**config.mk**
```make
export PLATFORM = ihp-sg13g2
export DESIGN_NAME = bin2bcd_6digit
export DESIGN_NICKNAME = d
export VERILOG_FILES = /design/src/rtl/disp_pkg.sv /design/src/rtl/bcd_add3.sv /design/src/rtl/bin2bcd_6digit.sv
export SDC_FILE = /design/constraint.sdc
export NUM_CORES = 1
export LEC_CHECK = 0
export ABC_AREA = 0
export BUFFER_PORTS_ARGS = -buffer_cell sg13g2_buf_2
export CAP_MARGIN = 20
export CELL_PAD_IN_SITES_DETAIL_PLACEMENT = 0
export CELL_PAD_IN_SITES_GLOBAL_PLACEMENT = 1
export CORE_MARGIN = 30
export CORE_UTILIZATION = 45
export CTS_BUF_LIST = sg13g2_buf_4 sg13g2_buf_8
export DETAILED_ROUTE_END_ITERATION = 8
export PLACE_DENSITY = 0.92
export SYNTH_ARGS = -nofsm -noshare
export SYNTH_HDL_FRONTEND = slang
export SYNTH_SLANG_ARGS = --single-unit
```
**constraint.sdc**
```tcl
create_clock -name clk -period 1.3 [get_ports clk]
set_input_delay 0.065 -clock clk [delete_from_list [all_inputs] [get_ports clk]]
set_output_delay 0.065 -clock clk [all_outputs]
set_load 0.03 [all_outputs]
```
**src/rtl/disp_pkg.sv**
```systemverilog
// Shared definitions for the six-digit display path.
// Digit geometry, saturation limit, converter state encoding.
package disp_pkg;

    localparam int NUM_DIGITS   = 6;
    localparam int BCD_W        = 4;
    localparam int DIGIT_W      = 8;
    localparam int BLANK_BIT    = 4;
    localparam int SAT_W        = 20;
    localparam int CNT_W        = 5;
    localparam int MAX_VAL_DFLT = 999999;

    typedef enum logic {
        IDLE = 1'b0,
        CONV = 1'b1
    } state_t;

endpackage

```
**src/rtl/bcd_add3.sv**
```systemverilog
// Double-dabble nibble corrector: adds 3 when nibble >= 5.
// Ports: nibble (in, 4b), fixed (out, 4b corrected nibble).
module bcd_add3 (
    input  logic [3:0] nibble,
    output logic [3:0] fixed
);

    assign fixed = (nibble >= 4'd5) ? nibble + 4'd3 : nibble;

endmodule

```
**src/rtl/bin2bcd_6digit.sv**
```systemverilog
// Sequential binary-to-BCD converter (one bit per clock) for the
// six-digit scan driver; saturates at MAX_VAL and flags ovf.
// Ports: clk, rst_n (sync, active-low), value[WIDTH], start,
//        busy, done (1-cycle pulse), ovf, digit0..digit5 [8].
// Option: BIN2BCD_LEAD_BLANK_EN sets bit 4 on leading-zero digits.
module bin2bcd_6digit
    import disp_pkg::*;
#(
    parameter int WIDTH   = 20,
    parameter int MAX_VAL = MAX_VAL_DFLT
) (
    input  logic               clk,
    input  logic               rst_n,
    input  logic [WIDTH-1:0]   value,
    input  logic               start,
    output logic               busy,
    output logic               done,
    output logic               ovf,
    output logic [DIGIT_W-1:0] digit0,
    output logic [DIGIT_W-1:0] digit1,
    output logic [DIGIT_W-1:0] digit2,
    output logic [DIGIT_W-1:0] digit3,
    output logic [DIGIT_W-1:0] digit4,
    output logic [DIGIT_W-1:0] digit5
);

    localparam int BCD_TOT = NUM_DIGITS * BCD_W;
    localparam logic [SAT_W-1:0] MAX_L = SAT_W'(MAX_VAL);
    localparam logic [CNT_W-1:0] LAST  = CNT_W'(WIDTH - 1);
    localparam logic [CNT_W-1:0] ONE   = CNT_W'(1);

    state_t               state_q;
    state_t               state_d;
    logic [WIDTH-1:0]     bin_q;
    logic [BCD_TOT-1:0]   bcd_q;
    logic [CNT_W-1:0]     cnt_q;
    logic                 ovf_pend_q;
    logic                 ovf_q;
    logic                 done_q;
    logic [DIGIT_W-1:0]   dig_q   [NUM_DIGITS];
    logic [DIGIT_W-1:0]   dig_nxt [NUM_DIGITS];

    logic                 accept;
    logic                 last_iter;
    logic [SAT_W-1:0]     value_ext;
    logic                 sat;
    logic [WIDTH-1:0]     load_val;
    logic [BCD_TOT-1:0]   bcd_fix;
    logic [BCD_TOT-1:0]   bcd_shift;

    // Saturation compare is always done at full 20-bit width.
    assign value_ext = SAT_W'(value);
    assign sat       = value_ext > MAX_L;
    assign load_val  = sat ? MAX_L[WIDTH-1:0] : value;

    for (genvar g = 0; g < NUM_DIGITS; g++) begin : g_add3
        bcd_add3 u_add3 (
            .nibble (bcd_q[g*BCD_W +: BCD_W]),
            .fixed  (bcd_fix[g*BCD_W +: BCD_W])
        );
    end

    // Correct first, then shift {bcd, bin} left by one.
    assign bcd_shift = {bcd_fix[BCD_TOT-2:0], bin_q[WIDTH-1]};

    always_comb begin
        state_d   = state_q;
        busy      = 1'b0;
        accept    = 1'b0;
        last_iter = 1'b0;
        unique case (state_q)
            IDLE: begin
                if (start) begin
                    accept  = 1'b1;
                    state_d = CONV;
                end
            end
            CONV: begin
                busy = 1'b1;
                if (cnt_q == LAST) begin
                    last_iter = 1'b1;
                    state_d   = IDLE;
                end
            end
            default: state_d = IDLE;
        endcase
    end

`ifdef BIN2BCD_LEAD_BLANK_EN
    logic lead_zero;

    // A digit is blank when it and every more significant digit is 0.
    always_comb begin
        lead_zero = 1'b1;
        for (int k = 0; k < NUM_DIGITS; k++) begin
            dig_nxt[k] = DIGIT_W'(bcd_shift[k*BCD_W +: BCD_W]);
        end
        for (int k = NUM_DIGITS - 1; k >= 1; k--) begin
            lead_zero = lead_zero &
                (bcd_shift[k*BCD_W +: BCD_W] == '0);
            dig_nxt[k][BLANK_BIT] = lead_zero;
        end
    end
`else
    always_comb begin
        for (int k = 0; k < NUM_DIGITS; k++) begin
            dig_nxt[k] = DIGIT_W'(bcd_shift[k*BCD_W +: BCD_W]);
        end
    end
`endif

    always_ff @(posedge clk) begin
        if (!rst_n) begin
            state_q <= IDLE;
        end else begin
            state_q <= state_d;
        end
    end

    always_ff @(posedge clk) begin
        if (!rst_n) begin
            bin_q      <= '0;
            bcd_q      <= '0;
            cnt_q      <= '0;
            ovf_pend_q <= 1'b0;
            ovf_q      <= 1'b0;
            done_q     <= 1'b0;
            for (int k = 0; k < NUM_DIGITS; k++) begin
                dig_q[k] <= '0;
            end
        end else begin
            done_q <= 1'b0;
            if (accept) begin
                bin_q      <= load_val;
                bcd_q      <= '0;
                cnt_q      <= '0;
                ovf_pend_q <= sat;
            end else if (busy) begin
                bcd_q <= bcd_shift;
                bin_q <= bin_q << 1;
                cnt_q <= cnt_q + ONE;
                if (last_iter) begin
                    for (int k = 0; k < NUM_DIGITS; k++) begin
                        dig_q[k] <= dig_nxt[k];
                    end
                    ovf_q  <= ovf_pend_q;
                    done_q <= 1'b1;
                end
            end
        end
    end

    assign done   = done_q;
    assign ovf    = ovf_q;
    assign digit0 = dig_q[0];
    assign digit1 = dig_q[1];
    assign digit2 = dig_q[2];
    assign digit3 = dig_q[3];
    assign digit4 = dig_q[4];
    assign digit5 = dig_q[5];

endmodule

```
==> run metrics, run 1 <==
status finished, violations left; failing checks max-fanout violations; row cnt 33; diode count 0; Hold Crit Class primary input to register; Worst Path Buf+Inv 4; Cell Area, Synth 7300 µm²; synthesized flop and latch total 77; post-CTS setup buffer count 0; DRC violation count after routing 0; R2R Setup Slk 0.16 ns; CORE AREA 15800 µm²; dpl hpwl 11300 µm; Worst Path Required 1.24 ns; non-filler instance count after layout 628; Slew Limit Fails 0; Mean Syn Cell Area 15.6 µm²; fill cell count 883; GR Overflow Total 0; Hold WS 0.0268 ns; share of layout cells above drive strength 1 0.118; CTS tree done; num tapcells 0; die height 187 µm; Wirelength per Cell 23.3 µm; CTS root buf buf_4; P_leak 474 nW; post-route ant nets 0; DRT Pass-1 Iters 4; setup tns final 0 ns; Final WS setup 0.139 ns; startpoint types register; Max stage delay on crit path 0.21 ns; GR Util All Layers 0.0564; Finish-stage setup viols 0; worst vdd ir 7.27 mV; first-pass GRT wire length 23200 µm; CP top delay family buffers and inverters; Crit. End Element primary output; Clock Latency Late Sink 0.34 ns; worst-margin pin slew 0.425 ns; H-tree levels 4; PwrDens 588 nW/µm²; Syn Inst Count 469; register area share after synthesis 0.516; vias per std cell 5.42; kind of critical path register to primary output; Initial Utilization 0.462; number of max-fanout violations in the final report 1; area grow syn2layout 21.0%; register area 3770 µm²; # IOs 74; Arrival @ worst endpoint 1.10 ns; Total Power 5.20 mW; initial antenna violation count 0; Worst-path clk slew 0.03 ns; fin crit share 0.893; clock buffer depth 2; placed cell count 606; number of unique standard cell types used by synthesis 30; GP Congestion 0.511; total CTS buffers 17; unrepaired setup endpoints after global routing no; area of the die 35100 µm²; fmax 862 MHz; crit-path cells buf_2, buf_1, buf_2, buf_2; Final min period 1.16 ns; largest net degree at the start of global routing 17; max-cap violation count 0; Die W 187 µm; Slew Limit Headroom 0.830; CP max-delay cell dfrbpq_1; Final Net Count 650; final hold violation count 0; Multi-input gate area 3090 µm²; WL final 14600 µm; number of I/O port buffers 49; most used cell, CP buf_2; vias in the first global route 3550; Final Skew 0.00302 ns; drt initial violations 120; Syn. warnings 1; post-place setup slack 0.140 ns; Critical Path Fanout Max 8; vias post-DR 3403; Sink Count 77
cells by family (layout without fill, tap and decap cells):
family                    after synthesis  in the layout  share of synthesized area
AOI/OAI and AO/OA                     128            128                      0.167
and+or+nand+nor                       174            174                      0.193
xor gates and xnor gates               10             10                     0.0199
buffers and inverters                  61            121                     0.0591
other                                   2            101                    0.00199
muxes                                  17             17                     0.0425
DFF                                    77             77                      0.516
layer usage:
metal	wire length (µm)	part of all wire	track usage
Metal5	0	0	0
Metal4	172	0.012	0
Metal3	6310	0.43	0.0881
Metal2	8140	0.56	0.144
cells in the final DEF, fill, tap and decap left out, types with 12 or more instances in the layout:
cell      instances
nor2_1           68
mux2_1           16
buf_8            17
a22oi_1          14
tielo            24
nand2_1          39
nor2b_1          12
dfrbpq_1         77
a21oi_1          55
buf_1            32
o21ai_1          50
inv_1            16
nor3_1           14
tiehi            77
buf_2            53
and2_1           18
power breakdown:
part	switching [mW]	total, mW	internal [mW]
clock network	0.616	1.55	0.934
registers	0.0333	3.31	3.28
logic	0.220	0.338	0.118
flip-flops by register name (all words and copies together) (netlist names):
signal      flops
state_q         1
bcd_q          24
cnt_q           5
bin_q          20
done            1
ovf_pend_q      1
ovf             1
dig_q          24
worst paths after layout:
| kind | start | end | cells after the start |
|---|---|---|---|
| max reg2reg | state_q | bcd_q[20] | 5 |
| min | value[0] | bin_q[0] | 4 |
| max | state_q | busy | 4 |
| min reg2reg | dig_q[0][0] | dig_q[0][0] | 2 |
per-stage QoR:
step	area [µm²]	utilization
after floorplan	8020	-
after global placement	8400	0.531
after detailed placement	8400	0.531
after CTS	8840	0.559
after global routing	8840	0.559
final	8840	0.559
worst reg2reg max path, stage by stage (launching register included):
cell,delay (ns)
dfrbpq_1,0.21
buf_1,0.17
buf_1,0.22
buf_1,0.17
mux2_1,0.19
nor2_1,0.06
repair_timing:
item,4_1_cts,5_1_grt
endpoints found under the setup margin,0,1
hold buffers,2,0
resized for setup,0,2
endpoints found under the hold margin,5,0
cells in the mapped netlist (all sizes together):
cell	count	area (µm²)
dfrbpq	77	3770
nor2	68	494
a21oi	55	499
o21ai	50	454
buf	48	361
nand2	39	283
and2	18	163
mux2	17	310
nor3	15	143
a22oi	14	152
inv	13	70.8
nor2b	12	109
a21o	8	102
or2	7	63.5
xor2	7	102
nand2b	6	54.4
nand3	4	36.3
xnor2	3	43.5
and3	2	25.4
a221oi	1	14.5
nand4	1	10.9
or3	1	12.7
or4	1	14.5
tiehi	1	7.26
tielo	1	7.26
layout make-up:
class,instances,area share
sequential,77,0.427
multi-input combinational,329,0.349
timing repair buffer,88,0.0870
tie,101,0.0829
clock buffer,17,0.0443
inverter,13,0.00800
clock inverter,3,0.00185
Note: power is estimated with default switching activity, not from simulation.
==> run 2: changes to the inputs <==
BUFFER_PORTS_ARGS = -buffer_cell sg13g2_buf_4   (was -buffer_cell sg13g2_buf_2)
==> run metrics, run 2 (same netlist as run 1, synthesis figures left out) <==
status finished, violations left; failing checks max-fanout violations; non-filler instance count after layout 627; Arrival @ worst endpoint 1.38 ns; Final Net Count 649; CTS tree done; post-route ant nets 0; num tapcells 0; fin crit share 0.905; vias in the first global route 3448; Sink Count 77; CP max-delay cell and3_1; DR WL Metal3 6220 µm; largest registers bcd_q x24, dig_q x24, bin_q x20; Clock Latency Late Sink 0.33 ns; Multi-input gate area 3090 µm²; worst vdd ir 7.05 mV; Hold Crit Class primary input to register; largest net degree at the start of global routing 17; max-cap violation count 0; Die W 187 µm; placed cell count 606; PwrDens 574 nW/µm²; number of max-fanout violations in the final report 1; CP top delay family simple AND/OR/NAND/NOR gates; # IOs 74; area of the die 35100 µm²; total CTS buffers 17; Max stage delay on crit path 0.27 ns; Initial Utilization 0.462; unrepaired setup endpoints after global routing no; Metal2 wire length 7840 µm; Finish-stage setup viols 0; GR Overflow Total 0; Worst Path Required 1.50 ns; final hold violation count 0; DRT Pass-1 Iters 4; Final min period 1.18 ns; post-CTS setup buffer count 0; clock buffer depth 2; diode count 0; Critical Path Fanout Max 8; kind of critical path register to register; CTS root buf buf_4; row cnt 33; GP Congestion 0.514; dpl hpwl 11400 µm; first-pass GRT wire length 22600 µm; WL final 14300 µm; Slew Limit Headroom 0.849; initial antenna violation count 0; fill cell count 891; register area 3770 µm²; vias post-DR 3369; most frequent cells in the layout dfrbpq_1 (77), tiehi (77), nor2_1 (68); Wirelength per Cell 22.7 µm; Final Skew 0.00281 ns; CORE AREA 15800 µm²; setup tns final 0 ns; crit-path cells and3_2, and3_1, buf_1, o21ai_1, a21oi_1; P_leak 461 nW; area grow syn2layout 24.3%; die height 187 µm; fmax 850 MHz; Slew Limit Fails 0; Worst-path clk slew 0.03 ns; Crit. End Element register; DRC violation count after routing 0; number of I/O port buffers 49; Worst Path Buf+Inv 1; GR Util All Layers 0.0546; DR WL Metal4 209 µm; worst-margin pin slew 0.380 ns; H-tree levels 4; share of layout cells above drive strength 1 0.121; drt initial violations 132; vias per std cell 5.37; startpoint types register
-- run 2: worst register-to-register path: stages, from the launching register on --
cell      delay, ns
dfrbpq_1       0.21
and3_2         0.18
and3_1         0.27
buf_1          0.21
o21ai_1        0.10
a21oi_1        0.08
-- run 2: per-stage QoR --
stage / setup WS [ns] / hold slack, ns / instance area (µm²) / util / total power [mW]
after floorplan: 0.233 / 0.175 / 8020 / - / 3.59
after global placement: 0.197 / 0.253 / 8650 / 0.547 / 3.67
after detailed placement: 0.137 / 0.253 / 8650 / 0.547 / 3.68
after CTS: 0.0164 / 0.0173 / 9080 / 0.574 / 5.24
after global routing: 0.0335 / 0.0118 / 9080 / 0.574 / 5.38
final: 0.123 / 0.0291 / 9080 / 0.574 / 5.21
-- run 2: layer usage --
layer | GRT usage | vias to the layer above | part of all wire
Metal5 | 0 | - | 0
Metal4 | 0.000615 | 0 | 0.015
Metal3 | 0.0851 | 50 | 0.44
Metal2 | 0.138 | 1478 | 0.55
Metal1 | - | 1841 | -
-- run 2: worst paths after layout --
path	startpoint	endpoint	slack, ns	cells past startpoint
max	state_q	dig_q[2][0]	0.12	5
min	value[19]	bin_q[19]	0.03	4
max reg2reg	state_q	dig_q[2][0]	0.12	5
min reg2reg	bin_q[18]	bin_q[19]	0.30	2
-- run 2: power by group --
part	total, mW	internal [mW]	switching (mW)
Clock	1.55	0.933	0.614
Combinational	0.350	0.133	0.217
Sequential	3.31	3.28	0.0326
Total	5.21	4.34	0.864
-- run 2: repair_timing --
item,CTS,global route
setup endpoints to repair,1,1
hold buffers,1,0
hold endpoints to repair,1,0
gates resized for setup,1,2
-- run 2: cell type report --
cell class | instances | share of cell area
multi-input cells | 329 | 0.340
clock buffers | 17 | 0.0432
clock inverters | 3 | 0.00180
flip-flops and latches | 77 | 0.415
repair buffers | 87 | 0.111
inverters | 13 | 0.00779
tie cells | 101 | 0.0807
==> run 3: changes to the inputs <==
CTS_CLUSTER_DIAMETER = 100   (was unset)
PLACE_DENSITY = unset   (was 0.92)
PLACE_DENSITY_LB_ADDON = 0.12   (was unset)
==> run metrics, run 3 (same netlist as run 1, synthesis figures left out) <==
vias in the first global route 3414; startpoint types register; drt initial violations 137; CP top delay family buffers and inverters; Initial Utilization 0.462; Worst-path clk slew 0.03 ns; Arrival @ worst endpoint 1.11 ns; Final min period 1.17 ns; number of max-fanout violations in the final report 1; CTS root buf buf_4; number of I/O port buffers 49; Final Net Count 655; dpl hpwl 11400 µm; Critical Path Fanout Max 8; P_leak 463 nW; WL final 14300 µm; fin crit share 0.904; most frequent cells in the layout tiehi (77), dfrbpq_1 (76), nor2_1 (68); row cnt 33; PwrDens 570 nW/µm²; diode count 0; non-filler instance count after layout 633; CORE AREA 15800 µm²; worst vdd ir 11.7 mV; Final Skew 0.00230 ns; fin util 0.579; Hold WS 0.0146 ns; placed cell count 609; num tapcells 0; vias per std cell 5.29; area of the die 35100 µm²; worst-margin pin slew 0.395 ns; CP max-delay cell dfrbpq_2; Worst Path Buf+Inv 4; failing checks max-fanout violations; setup tns final 0 ns; Clock Latency Late Sink 0.34 ns; crit-path cells buf_4, buf_2, buf_1, buf_4; area grow syn2layout 25.4%; vias post-DR 3348; total CTS buffers 17; Hold Crit Class primary input to register; largest net degree at the start of global routing 17; DRC violation count after routing 0; first-pass GRT wire length 22600 µm; Wirelength per Cell 22.6 µm; die height 187 µm; initial antenna violation count 0; Finish-stage setup viols 0; GP Congestion 0.522; post-route ant nets 0; # IOs 74; most common cell after layout, fill and taps aside tiehi; Crit. End Element primary output; Slew Limit Fails 0; final hold violation count 0; Slew Limit Headroom 0.842; GR Overflow Total 0; kind of critical path register to primary output; H-tree levels 4; share of layout cells above drive strength 1 0.118; Sink Count 77; fill cell count 862; CTS tree done; max-cap violation count 0; Die W 187 µm; Total Power 5.22 mW; status finished, violations left; unrepaired setup endpoints after global routing no; clock buffer depth 2; GR Util All Layers 0.0554; largest registers bcd_q x24, dig_q x24, bin_q x20; Worst Path Required 1.24 ns; post-CTS setup buffer count 0; DRT Pass-1 Iters 4; fmax 851 MHz; most used cell, CP buf_4; Max stage delay on crit path 0.23 ns
-- run 3: cell count changes in the layout (fill, tap and decap cells not counted) --
cell,before,now
buf_1,30,35
dlygate4sd3_1,1,4
dfrbpq_1,77,76
buf_2,7,3
dfrbpq_2,0,1
buf_4,50,52
-- run 3: worst paths after layout --
kind | start | end | slack [ns] | cells past startpoint
worst max-delay path | state_q | busy | 0.13 | 4
worst min-delay path | value[0] | bin_q[0] | 0.01 | 4
worst max register to register | state_q | dig_q[1][2] | 0.18 | 6
worst min register to register | bin_q[12] | bin_q[13] | 0.30 | 2
-- run 3: worst min-delay path: cells and delay by family --
family / cells / cell delay [ns]
buffers and inverters: 1 / 0.06
muxes: 1 / 0.11
and+or+nand+nor: 2 / 0.09
-- run 3: timing repair --
| action | 4_1_cts | 5_1_grt |
|---|---|---|
| resized for setup | 2 | 2 |
| endpoints found under the setup margin | 1 | 1 |
| hold buffers | 3 | 1 |
| hold endpoints to repair | 2 | 1 |
-- run 3: through the flow --
step / area (µm²) / worst slack (ns)
floorplan: 8020 / 0.233
global placement: 8670 / 0.191
detailed placement: 8670 / 0.149
CTS: 9140 / 0.0280
global route: 9160 / 0.0225
finish: 9160 / 0.125
-- run 3: power by group --
| part | internal (mW) | switching, mW |
|---|---|---|
| Sequential | 3.28 | 0.0342 |
| Clock | 0.934 | 0.620 |
| Combinational | 0.139 | 0.219 |
-- run 3: layout make-up --
class | count | area (µm²) | area share
clock buffer | 17 | 392 | 0.0428
clock inverter | 3 | 16.3 | 0.00178
inverter | 13 | 70.8 | 0.00773
multi-input combinational | 329 | 3090 | 0.337
sequential | 77 | 3770 | 0.412
tie | 101 | 733 | 0.0800
timing repair buffer | 93 | 1090 | 0.119
-- run 3: layer usage --
metal	part of all wire	vias up	GRT usage	wire length, µm
Metal2	0.54	1470	0.140	7800
Metal5	0	-	0	0
Metal1	-	1852	-	-
Metal4	0.011	0	0	152
Metal3	0.44	26	0.0875	6370
